### config.mk
export PLATFORM = asap7
export DESIGN_NAME = button_conditioner_flat
export DESIGN_NICKNAME = d
export VERILOG_FILES = /design/src/rtl/button_conditioner_pkg.sv /design/src/rtl/button_conditioner_if.sv /design/src/rtl/button_conditioner_debounce.sv /design/src/rtl/button_conditioner.sv /design/src/flat_wrapper.sv
export SDC_FILE = /design/constraint.sdc
export NUM_CORES = 1
export LEC_CHECK = 0
export ABC_AREA = 1
export BUFFER_PORTS_ARGS = -buffer_cell BUFx4_ASAP7_75t_R
export CAP_MARGIN = 5
export CORE_MARGIN = 1
export CORE_UTILIZATION = 57
export CORNER = TC
export CTS_CLUSTER_SIZE = 8
export DETAILED_ROUTE_END_ITERATION = 10
export GPL_TIMING_DRIVEN = 0
export PLACE_DENSITY = 0.88
export SETUP_SLACK_MARGIN = 50.0
export SYNTH_ARGS = -nofsm -noshare
export SYNTH_HDL_FRONTEND = slang
export SYNTH_SLANG_ARGS = --single-unit
### constraint.sdc
# times in ps, capacitances in fF
create_clock -name clk -period 260 [get_ports clk]
set_clock_uncertainty 20 [all_clocks]
set_input_delay 26 -clock clk [delete_from_list [all_inputs] [get_ports clk]]
set_output_delay 26 -clock clk [all_outputs]
set_load 0.5 [all_outputs]
### src/rtl/button_conditioner_pkg.sv
// Shared thermostat package: repeat-FSM state encoding, default button
// timing constants and a counter-width helper.
package thermo_pkg;

  typedef enum logic [1:0] {
    IDLE   = 2'd0,
    DELAY  = 2'd1,
    REPEAT = 2'd2
  } repeat_state_t;

  // Defaults assume a 100 MHz system clock.
  localparam int DEF_DEBOUNCE_CYCLES      = 1_000_000;
  localparam int DEF_REPEAT_DELAY_CYCLES  = 50_000_000;
  localparam int DEF_REPEAT_PERIOD_CYCLES = 20_000_000;

  // Width of a counter that must reach n-1; never narrower than one bit.
  function automatic int cnt_width(input int n);
    return (n > 1) ? $clog2(n) : 1;
  endfunction

endpackage

### src/rtl/button_conditioner_if.sv
// Button bundle between the board pins and the thermostat: raw levels in,
// conditioned one-cycle pulses out.
interface button_conditioner_if;

  logic Set_raw;
  logic Up_raw;
  logic Down_raw;
  logic Set_pulse;
  logic Up_pulse;
  logic Down_pulse;

  // Pin side drives the raw levels and consumes the pulses.
  modport master (
    output Set_raw, Up_raw, Down_raw,
    input  Set_pulse, Up_pulse, Down_pulse
  );

  // Conditioner side.
  modport slave (
    input  Set_raw, Up_raw, Down_raw,
    output Set_pulse, Up_pulse, Down_pulse
  );

endinterface

### src/rtl/button_conditioner_debounce.sv
// button_debounce: 2-flop synchroniser, debounce counter and registered
// press pulse for one raw push-button. `rise` is the combinational
// "stable is about to go 0->1" condition so a downstream FSM can act on the
// same edge that the press pulse is registered.
module button_debounce
  import thermo_pkg::*;
#(
  parameter int DEBOUNCE_CYCLES = DEF_DEBOUNCE_CYCLES
) (
  input  logic clk,
  input  logic Reset,
  input  logic raw,
  output logic stable,
  output logic rise,
  output logic pulse
);

  localparam int CW = cnt_width(DEBOUNCE_CYCLES);
  localparam logic [CW-1:0] CNT_LAST = CW'(DEBOUNCE_CYCLES - 1);

  logic          s1;
  logic          s2;
  logic [CW-1:0] cnt;
  logic          flip;

  // Stable level flips once s2 has disagreed for DEBOUNCE_CYCLES edges.
  assign flip = (s2 != stable) && (cnt == CNT_LAST);
  assign rise = flip && s2;

  // Two-flop synchroniser for the asynchronous pin.
  always_ff @(posedge clk or negedge Reset) begin
    if (!Reset) begin
      s1 <= 1'b0;
      s2 <= 1'b0;
    end else begin
      s1 <= raw;
      s2 <= s1;
    end
  end

  // Debounce: count disagreement, restart on any agreement, never wraps.
  always_ff @(posedge clk or negedge Reset) begin
    if (!Reset) begin
      stable <= 1'b0;
      cnt    <= '0;
    end else if (s2 == stable) begin
      cnt <= '0;
    end else if (flip) begin
      stable <= s2;
      cnt    <= '0;
    end else begin
      cnt <= cnt + CW'(1);
    end
  end

  // One-cycle press pulse on the 0->1 transition of the stable level.
  always_ff @(posedge clk or negedge Reset) begin
    if (!Reset) begin
      pulse <= 1'b0;
    end else begin
      pulse <= rise;
    end
  end

endmodule

### src/rtl/button_conditioner.sv
// button_conditioner: conditions the Set/Up/Down push-buttons for the
// thermostat. Each button is synchronised, debounced and turned into a
// single press pulse. Build macro BUTTON_AUTO_REPEAT_EN adds auto-repeat on
// held Up/Down buttons; without it Up/Down behave exactly like Set.
module button_conditioner
  import thermo_pkg::*;
#(
  parameter int DEBOUNCE_CYCLES      = DEF_DEBOUNCE_CYCLES,
  parameter int REPEAT_DELAY_CYCLES  = DEF_REPEAT_DELAY_CYCLES,
  parameter int REPEAT_PERIOD_CYCLES = DEF_REPEAT_PERIOD_CYCLES
) (
  input logic                 clk,
  input logic                 Reset,
  button_conditioner_if.slave btn
);

  logic set_stable, set_rise, set_press;
  logic up_stable, up_rise, up_press;
  logic down_stable, down_rise, down_press;

  button_debounce #(.DEBOUNCE_CYCLES(DEBOUNCE_CYCLES)) u_set (
    .clk(clk), .Reset(Reset), .raw(btn.Set_raw),
    .stable(set_stable), .rise(set_rise), .pulse(set_press)
  );

  button_debounce #(.DEBOUNCE_CYCLES(DEBOUNCE_CYCLES)) u_up (
    .clk(clk), .Reset(Reset), .raw(btn.Up_raw),
    .stable(up_stable), .rise(up_rise), .pulse(up_press)
  );

  button_debounce #(.DEBOUNCE_CYCLES(DEBOUNCE_CYCLES)) u_down (
    .clk(clk), .Reset(Reset), .raw(btn.Down_raw),
    .stable(down_stable), .rise(down_rise), .pulse(down_press)
  );

  // Set never repeats, so its level and rise strobe are not needed.
  logic unused_set;
  assign unused_set = set_stable ^ set_rise;

  assign btn.Set_pulse = set_press;

`ifdef BUTTON_AUTO_REPEAT_EN
  localparam int RMAX = (REPEAT_DELAY_CYCLES > REPEAT_PERIOD_CYCLES) ?
                        REPEAT_DELAY_CYCLES : REPEAT_PERIOD_CYCLES;
  localparam int RW = cnt_width(RMAX);
  localparam logic [RW-1:0] DELAY_LAST  = RW'(REPEAT_DELAY_CYCLES - 1);
  localparam logic [RW-1:0] PERIOD_LAST = RW'(REPEAT_PERIOD_CYCLES - 1);

  // Channel 0 = Up, channel 1 = Down.
  logic [1:0]    rep_stable;
  logic [1:0]    rep_rise;
  logic [1:0]    rep_pulse;
  logic [1:0]    rep_pulse_nx;
  repeat_state_t rep_state    [2];
  repeat_state_t rep_state_nx [2];
  logic [RW-1:0] rcnt         [2];
  logic [RW-1:0] rcnt_nx      [2];
  logic          both_held;

  assign rep_stable = {down_stable, up_stable};
  assign rep_rise   = {down_rise, up_rise};
  // Up and Down held together is ambiguous: freeze both repeat timers.
  assign both_held  = &rep_stable;

  // Repeat FSM next state: press starts the delay, release aborts, timers step.
  always_comb begin
    rep_pulse_nx = '0;
    for (int i = 0; i < 2; i++) begin
      rep_state_nx[i] = rep_state[i];
      rcnt_nx[i]      = rcnt[i];
      if (rep_rise[i]) begin
        rep_state_nx[i] = DELAY;
        rcnt_nx[i]      = '0;
      end else if (!rep_stable[i]) begin
        rep_state_nx[i] = IDLE;
        rcnt_nx[i]      = '0;
      end else if (!both_held) begin
        case (rep_state[i])
          DELAY: begin
            if (rcnt[i] == DELAY_LAST) begin
              rep_pulse_nx[i] = 1'b1;
              rcnt_nx[i]      = '0;
              rep_state_nx[i] = REPEAT;
            end else begin
              rcnt_nx[i] = rcnt[i] + RW'(1);
            end
          end
          REPEAT: begin
            if (rcnt[i] == PERIOD_LAST) begin
              rep_pulse_nx[i] = 1'b1;
              rcnt_nx[i]      = '0;
            end else begin
              rcnt_nx[i] = rcnt[i] + RW'(1);
            end
          end
          default: begin
          end
        endcase
      end
    end
  end

  // Repeat FSM state, timer and registered repeat pulse.
  always_ff @(posedge clk or negedge Reset) begin
    if (!Reset) begin
      for (int i = 0; i < 2; i++) begin
        rep_state[i] <= IDLE;
        rcnt[i]      <= '0;
      end
      rep_pulse <= '0;
    end else begin
      for (int i = 0; i < 2; i++) begin
        rep_state[i] <= rep_state_nx[i];
        rcnt[i]      <= rcnt_nx[i];
      end
      rep_pulse <= rep_pulse_nx;
    end
  end

  assign btn.Up_pulse   = up_press   | rep_pulse[0];
  assign btn.Down_pulse = down_press | rep_pulse[1];
`else
  // Without auto-repeat the debounced levels are not needed downstream.
  logic unused_repeat;
  assign unused_repeat = ^{up_stable, up_rise, down_stable, down_rise};

  assign btn.Up_pulse   = up_press;
  assign btn.Down_pulse = down_press;
`endif

endmodule

### src/flat_wrapper.sv
// flat-port wrapper written by rule: the top's interface ports become plain ports
module button_conditioner_flat import thermo_pkg::*;
#(
  parameter int DEBOUNCE_CYCLES      = DEF_DEBOUNCE_CYCLES,
  parameter int REPEAT_DELAY_CYCLES  = DEF_REPEAT_DELAY_CYCLES,
  parameter int REPEAT_PERIOD_CYCLES = DEF_REPEAT_PERIOD_CYCLES
)
  (clk, Reset, btn_Set_raw, btn_Up_raw, btn_Down_raw, btn_Set_pulse, btn_Up_pulse, btn_Down_pulse);
  button_conditioner_if btn_i ();
  input logic clk;
  input logic Reset;
  input wire logic [$bits(btn_i.Set_raw)-1:0] btn_Set_raw;
  input wire logic [$bits(btn_i.Up_raw)-1:0] btn_Up_raw;
  input wire logic [$bits(btn_i.Down_raw)-1:0] btn_Down_raw;
  output wire logic [$bits(btn_i.Set_pulse)-1:0] btn_Set_pulse;
  output wire logic [$bits(btn_i.Up_pulse)-1:0] btn_Up_pulse;
  output wire logic [$bits(btn_i.Down_pulse)-1:0] btn_Down_pulse;
  assign btn_i.Set_raw = btn_Set_raw;
  assign btn_i.Up_raw = btn_Up_raw;
  assign btn_i.Down_raw = btn_Down_raw;
  assign btn_Set_pulse = btn_i.Set_pulse;
  assign btn_Up_pulse = btn_i.Up_pulse;
  assign btn_Down_pulse = btn_i.Down_pulse;
  button_conditioner #(.DEBOUNCE_CYCLES(DEBOUNCE_CYCLES), .REPEAT_DELAY_CYCLES(REPEAT_DELAY_CYCLES), .REPEAT_PERIOD_CYCLES(REPEAT_PERIOD_CYCLES)) u_core (.clk(clk), .Reset(Reset), .btn(btn_i));
endmodule
==> results.json, run 1 <==
{
  "p_int_w": 0.000302,
  "ios": 8,
  "drc": 0,
  "cts.root.buffer_cell": "BUFx2",
  "top_regs": "u_core.u_down.cnt: 20 flops, u_core.u_set.cnt: 20 flops, u_core.u_up.cnt: 20 flops",
  "setup_slack_ps": -19.8,
  "power.leakage_nw": 65.8,
  "cp_num_buf_inv": 1,
  "fin_nets": 607,
  "drt_first_pass_iters": 4,
  "syn_avg_cell_area_um2": 0.145,
  "grt_pass1_vias": 3991,
  "first_iter_violations": 73,
  "hold_viol": 0,
  "min_to": "u_core.u_set.s1",
  "synth_warnings": 1,
  "relSlewSlack_pct": 65.7,
  "placedInstanceArea_um2": 66.9,
  "maxSlewViolCount": 0,
  "worstPathMaxFanout": 7,
  "synth_cell_types": 27,
  "grt_max_degree": 73,
  "syn2layout_area_growth_pct": 33.0,
  "clkTransAtPathRegs_ps": 38,
  "fin_crit_sh_pct": 108,
  "clk_latency_ps": 67,
  "fin_crit_ps": 280,
  "p_clk_share_pct": 46.4,
  "layout_common_cells": "72 x DFFASRHQNx1, 72 x TIEHIx1, 63 x BUFx3",
  "p_seq_share_pct": 42.6,
  "cp-start-kind": "register",
  "cp_top_family": "simple AND/OR/NAND/NOR gates",
  "rsz0062_at_grt": "true",
  "cts_buffers": 9,
  "max_slew.worst_pin.slew_ps": 110,
  "synth_seq_cells": 72,
  "worstPathArrival_ps": 306,
  "max_cap_violations": 0,
  "grt_usage_pct": 9.37,
  "switching_share_pct": 34.1,
  "cts_tree": "done",
  "path_common_cell": "NOR2x2",
  "io_buffers": 7,
  "fin_setup_tns_ps": -295,
  "holdPathStages": 5,
  "fin_util_pct": 78.0,
  "crit_type": "register to register",
  "final_area_um2": 79.6,
  "via_per_inst": 6.03,
  "syn_area_um2": 59.8,
  "hp-start": "btn_Set_raw",
  "cts_max_path_buffers": 2,
  "rr_endpoint": "u_core.u_set.cnt[18]",
  "p_comb_share_pct": 11.0,
  "dieWidth_um": 12.2,
  "vias": 4104,
  "synthCells": 414,
  "fmax_mhz": 3570,
  "gp_congestion": 0.518,
  "routedWlPerCell_um": 1.62,
  "dp_hpwl_um": 627,
  "cp.required_ps": 286,
  "rows": 37,
  "worstPathCellList": "NOR2x2 -> NAND3x2 -> NOR2x2 -> AND2x4 -> INVx3 -> OAI21x1 -> NOR2x1",
  "die_y_um": 12.2,
  "core_area_um2": 102,
  "antenna_left": 0,
  "worst_path_max_delay_cell": "DFFASRHQNx1",
  "cts_sinks": 72,
  "ir_drop_mv": 2.54,
  "htreeDepth": 3,
  "critPathMaxStageDelay_ps": 81,
  "grt_overflow_total": 0,
  "fp.dieArea_um2": 150,
  "antenna_cells": 0,
  "drive_above_1_share_pct": 36.4,
  "r2r_start": "u_core.u_set.cnt[0]",
  "p_total_w": 0.000458,
  "power.switching_w": 0.000156,
  "wl_mm": 1.10,
  "violations": "negative setup slack",
  "finalSetupViolCount": 30,
  "rr_worst_depth": 7,
  "end_kind": "register",
  "hold_class": "input port to register",
  "p_per_area_mw_per_mm2": 5760,
  "status": "complete, but fails checks",
  "synth-seq-area-share_pct": 45.6,
  "start_util_pct": 58.7,
  "grt_pass1_wl_mm": 1.82,
  "reg2reg_slack_ps": -20
}
==> cell type report <==
cell class	count	area (µm²)
timing repair buffer	106	10.6
clock buffer	13	1.36
buffer	4	0.481
fill	385	22.4
inverter	61	2.90
multi-input combinational	276	31.4
clock inverter	3	0.277
sequential	72	27.3
tap	74	2.16
tie	72	3.15
==> synth_stat cells <==
cell type	number	area share [%]
AND2x2	15	2.2
AND2x4	1	0.24
AND3x1	27	3.9
AND3x2	1	0.17
AND4x1	2	0.34
AO21x1	12	1.8
AOI21x1	13	2.5
BUFx2	4	0.49
DFFASRHQNx1	72	46
INVx1	58	4.2
INVx2	2	0.19
INVx3	1	0.12
NAND2x1	53	7.7
NAND2x2	6	1.5
NAND3x1	17	4.6
NAND3x2	2	0.97
NOR2x1	61	8.9
NOR2x2	10	2.4
NOR3x1	8	2.1
OA21x2	9	1.5
OAI21x1	18	3.5
OR2x2	4	0.58
OR3x1	3	0.44
TIEHIx1	1	0.073
XNOR2x2	4	1.1
XOR2x1	1	0.29
XOR2x2	9	2.4
==> tightest hold or removal path: stages <==
cell and delay [ps]:
BUFx2 15, BUFx2 17, BUFx2 17, BUFx4 24, BUFx2 18
==> per-layer routing <==
layer / up-vias / GRT usage [%] / wire [µm]
M4: 22 / 2.30 / 84
M3: 207 / 20.9 / 618
M5: 0 / 2.49 / 23
M2: 2286 / 19.8 / 375
M6: 0 / 0 / 0
M7: - / 0 / 0
M1: 1589 / - / -
==> stage by stage <==
stage               std cells  hold WS [ps]  worst slack (ps)
global placement          566          18.5             -25.3
CTS                       664          6.99             -16.2
detailed placement        566          18.6             -27.8
floorplan                 485         -15.2             -11.6
finish                    681          7.75             -19.8
global route              681         0.685             -25.7
==> timing repair <==
| action | CTS | global route |
|---|---|---|
| setup buffers | 65 | 17 |
| pin swaps | 52 | 48 |
| hold buffers | 16 | 0 |
| cloned | 1 | 0 |
| setup endpoints to repair | 69 | 68 |
| hold endpoints to repair | 75 | 0 |
==> power groups by stage <==
stage	logic (W)	clock network [W]	registers, W
after CTS	0.0000475	0.000212	0.000195
final	0.0000505	0.000213	0.000195
after global routing	0.0000533	0.000225	0.000195
after global placement	0.0000350	0	0.000203
after detailed placement	0.0000355	0	0.000203
after floorplan	0.0000256	0	0.000203
==> cells by family after synthesis <==
kind of cell | Yosys count | synth area share, %
AOI/OAI and AO/OA | 52 | 9.33
xor gates and xnor gates | 14 | 3.78
buffers and inverters | 65 | 5.04
DFF | 72 | 45.6
other | 1 | 0.0731
and+or+nand+nor | 210 | 36.2
==> how the worst max path moves through the flow <==
stage / from / to / slack (ps) / depth (start not counted)
after detailed placement: u_core.u_set.cnt[0] / u_core.u_set.cnt[16] / -28 / 7
after global routing: u_core.u_set.cnt[0] / u_core.u_set.cnt[14] / -26 / 7
after CTS: u_core.u_set.cnt[0] / u_core.u_set.cnt[12] / -16 / 7
after global placement: u_core.u_up.cnt[0] / u_core.u_up.cnt[14] / -25 / 6
final: u_core.u_set.cnt[0] / u_core.u_set.cnt[18] / -20 / 7
after floorplan: u_core.u_set.cnt[0] / u_core.u_set.cnt[14] / -12 / 8
No activity file was read; power rests on OpenSTA's default activity.
==> inputs of run 2 (changes only) <==
Settings changed: CORE_UTILIZATION 57 to 60.
Clock period 260 ps to 305 ps, I/O delays scaled along.
==> results.json, run 2 (synthesis gave the netlist of run 1 again) <==
{
  "fin_crit_sh_pct": 90.7,
  "rsz0062_at_grt": "true",
  "power.switching_w": 0.000135,
  "hold_viol": 0,
  "status": "complete, no violations",
  "routedWlPerCell_um": 1.87,
  "ir_drop_mv": 2.14,
  "core_area_um2": 96.6,
  "cts_tree": "done",
  "switching_share_pct": 33.9,
  "dp_hpwl_um": 633,
  "fp.dieArea_um2": 144,
  "fin_setup_tns_ps": 0,
  "cts.root.buffer_cell": "BUFx2",
  "worstPathCellList": "NOR2x1 -> NAND2x1 -> NOR2x2 -> NAND2x2 -> NOR2x2 -> AO21x1 -> NOR2x1",
  "max_cap_violations": 0,
  "finalSetupViolCount": 0,
  "drive_above_1_share_pct": 36.6,
  "cts_buffers": 9,
  "fmax_mhz": 3610,
  "htreeDepth": 3,
  "wl_mm": 1.28,
  "layout_common_cells": "76 x BUFx3, 72 x DFFASRHQNx1, 72 x TIEHIx1",
  "maxSlewViolCount": 0,
  "ios": 8,
  "via_per_inst": 6.30,
  "grt_pass1_vias": 4084,
  "clkTransAtPathRegs_ps": 39,
  "gp_congestion": 0.526,
  "die_y_um": 12.0,
  "drt_first_pass_iters": 4,
  "cp.required_ps": 335,
  "fin_util_pct": 82.1,
  "grt_usage_pct": 9.86,
  "grt_pass1_wl_mm": 1.88,
  "io_buffers": 7,
  "reg2reg_slack_ps": 28,
  "worstPathArrival_ps": 307,
  "drc": 0,
  "worstPathMaxFanout": 6,
  "grt_max_degree": 73,
  "syn2layout_area_growth_pct": 32.6,
  "rows": 36,
  "power.leakage_nw": 64.4,
  "cp_top_family": "simple AND/OR/NAND/NOR gates",
  "dieWidth_um": 12.0,
  "cts_max_path_buffers": 2,
  "clk_latency_ps": 67,
  "antenna_cells": 0,
  "grt_overflow_total": 0,
  "critPathMaxStageDelay_ps": 77,
  "hold_class": "input port to asynchronous set/reset pin",
  "cp-start-kind": "register",
  "top_regs": "u_core.u_down.cnt: 20 flops, u_core.u_set.cnt: 20 flops, u_core.u_up.cnt: 20 flops",
  "cts_sinks": 72,
  "final_common_cell": "BUFx3",
  "fin_crit_ps": 277,
  "start_util_pct": 62.0,
  "end_kind": "register",
  "vias": 4319,
  "crit_type": "register to register",
  "p_clk_share_pct": 46.9,
  "first_iter_violations": 46,
  "worst_path_max_delay_cell": "DFFASRHQNx1",
  "p_seq_share_pct": 41.8,
  "relSlewSlack_pct": 62.6,
  "cp_num_buf_inv": 0,
  "max_slew.worst_pin.slew_ps": 120,
  "p_per_area_mw_per_mm2": 5020,
  "p_comb_share_pct": 11.3,
  "fin_nets": 614,
  "antenna_left": 0,
  "p_int_w": 0.000263
}
## run 2: cell types whose count changed in the layout (fill, tap and decap cells not counted), moves of 3 or more
cell | previous run | this run
BUFx4 | 4 | 7
BUFx6f | 21 | 14
BUFx4f | 4 | 0
BUFx2 | 25 | 28
BUFx3 | 63 | 76
INVx1 | 50 | 53
## run 2: power groups by stage
stage,combinational (W),clock (W),sequential [W]
floorplan,0.0000212,0,0.000173
global placement,0.0000293,0,0.000173
detailed placement,0.0000296,0,0.000173
CTS,0.0000402,0.000184,0.000166
global route,0.0000470,0.000195,0.000166
finish,0.0000449,0.000187,0.000166
## run 2: path summary, 6_finish.rpt
path | start | to | cells past startpoint
min in group clk | btn_Up_raw | u_core.u_up.s1 | 5
worst min register to register | u_core.u_up.s1 | u_core.u_up.s2 | 1
worst max-delay path | u_core.u_down.cnt[3] | u_core.u_down.cnt[13] | 7
max in group asynchronous | Reset | u_core.u_up.cnt[11] | 5
worst min-delay path | Reset | u_core.u_down.cnt[2] | 5
worst max register to register | u_core.u_down.cnt[3] | u_core.u_down.cnt[13] | 7
## run 2: through the flow
stage               hold WS, ps  total power, W  setup WS, ps  area (µm²)  cells
finish                     8.56        0.000398          28.3        79.3    686
detailed placement         23.1        0.000203          14.3        66.5    564
global route               7.12        0.000408          19.0        79.3    686
global placement           23.1        0.000202          19.4        66.5    564
floorplan                 -10.7        0.000194          33.3        63.6    485
CTS                        4.01        0.000390          36.5        76.7    666
## run 2: area by class of cell
cell class | instances | area (µm²)
Sequential cell | 72 | 27.3
Clock buffer | 13 | 1.41
Tie cell | 72 | 3.15
Timing Repair Buffer | 113 | 10.7
Clock inverter | 3 | 0.248
Fill cell | 336 | 17.3
Tap cell | 72 | 2.10
Multi-Input combinational cell | 276 | 31.3
Inverter | 61 | 2.83
Buffer | 4 | 0.292
## run 2: layer usage
| metal | up-vias | routed length, µm | share of wire (%) | global-route usage, % |
|---|---|---|---|---|
| M1 | 1603 | - | - | - |
| M2 | 2386 | 399 | 31 | 20.4 |
| M3 | 305 | 737 | 57 | 23.1 |
| M4 | 25 | 122 | 9.5 | 2.06 |
| M5 | 0 | 25 | 1.9 | 1.85 |
| M6 | 0 | 0 | 0 | 0 |
| M7 | - | 0 | 0 | 0 |
## run 2: timing repair
action / CTS / global route
hold endpoints to repair: 75 / 1
setup buffers: 71 / 19
setup endpoints to repair: 39 / 42
pin swaps: 52 / 42
hold buffers: 15 / 1
## run 2: worst reg2reg max path, stage by stage (launching register included)
cell and delay (ps):
DFFASRHQNx1 77, NOR2x1 21, NAND2x1 23, NOR2x2 33
NAND2x2 28, NOR2x2 21, AO21x1 28, NOR2x1 10
==> inputs of run 3 (changes only) <==
Settings changed: CORE_ASPECT_RATIO set to 1.75.
==> results.json, run 3 (synthesis gave the netlist of run 1 again) <==
{
  "status": "complete, no violations",
  "crit_path_start": "u_core.u_set.cnt[8]",
  "start_util_pct": 61.5,
  "drt-m2-wl_um": 311,
  "top_regs": "u_core.u_down.cnt: 20 flops, u_core.u_set.cnt: 20 flops, u_core.u_up.cnt: 20 flops",
  "antenna_cells": 0,
  "clkTransAtPathRegs_ps": 23,
  "rsz0062_at_grt": "true",
  "end_kind": "register",
  "wl_mm": 1.10,
  "wl_m4_um": 66,
  "first_iter_violations": 74,
  "worstPathArrival_ps": 292,
  "worstPathMaxFanout": 7,
  "ios": 8,
  "cts_max_path_buffers": 2,
  "maxSlewViolCount": 0,
  "p_per_area_mw_per_mm2": 5320,
  "cts_buffers": 9,
  "wl_m3_um": 702,
  "die_y_um": 15.2,
  "htreeDepth": 3,
  "final_cells": 686,
  "fin_nets": 591,
  "cp.required_ps": 328,
  "syn2layout_area_growth_pct": 29.4,
  "core_area_um2": 97.3,
  "ir_drop_mv": 2.62,
  "r2r_start": "u_core.u_set.cnt[8]",
  "grt_pass1_wl_mm": 1.73,
  "drc": 0,
  "antenna_left": 0,
  "fin_crit_sh_pct": 88.5,
  "cts_sinks": 72,
  "clk_latency_ps": 63,
  "fin_crit_ps": 270,
  "max_slew.worst_pin.slew_ps": 140,
  "fmax_mhz": 3710,
  "relSlewSlack_pct": 56.1,
  "hold_class": "input port to register",
  "vias": 4052,
  "grt_pass1_vias": 3946,
  "routedWlPerCell_um": 1.60,
  "max_cap_violations": 0,
  "drt_first_pass_iters": 4,
  "rows": 48,
  "hp-start": "btn_Down_raw",
  "grt_overflow_total": 0,
  "fin_setup_tns_ps": 0,
  "drive_above_1_share_pct": 32.7,
  "crit_type": "register to register",
  "io_buffers": 7,
  "fp.dieArea_um2": 145,
  "layout_common_cells": "72 x DFFASRHQNx1, 72 x TIEHIx1, 60 x BUFx3",
  "gp_congestion": 0.540,
  "power.leakage_nw": 59.5,
  "hold_viol": 0,
  "grt_max_degree": 44,
  "dp_hpwl_um": 675,
  "cp-start-kind": "register",
  "dp_cells": 588,
  "dieWidth_um": 9.55,
  "cts_tree": "done",
  "cts.root.buffer_cell": "BUFx4",
  "finalSetupViolCount": 0,
  "grt_usage_pct": 9.32,
  "via_per_inst": 5.91
}
-- run 3: worst max-delay path: stages (launching register included) --
cell and delay (ps):
DFFASRHQNx1 69, BUFx3 29, NAND2x1 13, NOR2x1 17, NAND3x1 16, NOR2x1 16
INVx1 14, OAI21x1 34, NOR2x1 20
-- run 3: area by class of cell --
class | count | area [µm²]
Clock inverter | 1 | 0.0729
Tap cell | 96 | 2.80
Sequential cell | 72 | 27.3
Clock buffer | 14 | 1.78
Tie cell | 72 | 3.15
Multi-Input combinational cell | 276 | 30.9
Timing Repair Buffer | 90 | 8.37
Inverter | 61 | 2.78
Fill cell | 399 | 19.8
Buffer | 4 | 0.292
-- run 3: metal layers --
layer  GRT usage, %  part of all wire [%]  vias up
M7                0                     0        -
M6                0                     0        0
M5             2.19                   1.5        0
M4             2.16                   6.0       25
M3             23.0                    64      184
M2             17.1                    28     2287
M1                -                     -     1556
-- run 3: power by group --
group          total [W]  leakage, nW  internal, W  switching (W)
clock           0.000205         2.38     0.000109      0.0000952
sequential      0.000167         10.5     0.000164     0.00000350
combinational  0.0000404         46.6    0.0000141      0.0000263
-- run 3: worst paths after layout --
check	cells after the start	slack, ps	endpoint
worst min register to register	1	27	u_core.u_down.s2
worst min-delay path	4	5	u_core.u_down.s1
worst max-delay path	8	35	u_core.u_set.cnt[19]
max in group asynchronous	5	141	u_core.u_down.pulse
worst max register to register	8	35	u_core.u_set.cnt[19]
min in group asynchronous	4	10	u_core.u_up.cnt[16]
-- run 3: per-stage QoR --
| stage | total power (W) | utilization, % | cell area (µm²) | setup WS, ps | hold WS, ps |
|---|---|---|---|---|---|
| 6_report | 0.000412 | 79.6 | 77.4 | 35.1 | 4.80 |
| 5_1_grt | 0.000424 | 79.6 | 77.4 | 26.1 | 1.10 |
| 4_1_cts | 0.000409 | 77.0 | 74.9 | 36.3 | 3.06 |
| 3_5_place_dp | 0.000203 | 69.0 | 67.2 | 15.3 | 23.1 |
| 3_3_place_gp | 0.000202 | 69.0 | 67.2 | 18.9 | 23.0 |
| 2_1_floorplan | 0.000194 | - | 63.6 | 33.3 | -10.7 |
-- run 3: repair_timing --
item                                    in CTS  in global routing
gates resized for setup                      7                 12
hold buffers                                13                  0
hold endpoints to repair                    75                  0
endpoints found under the setup margin      35                 41
setup buffers                               49                 21
pin swaps                                   35                 29
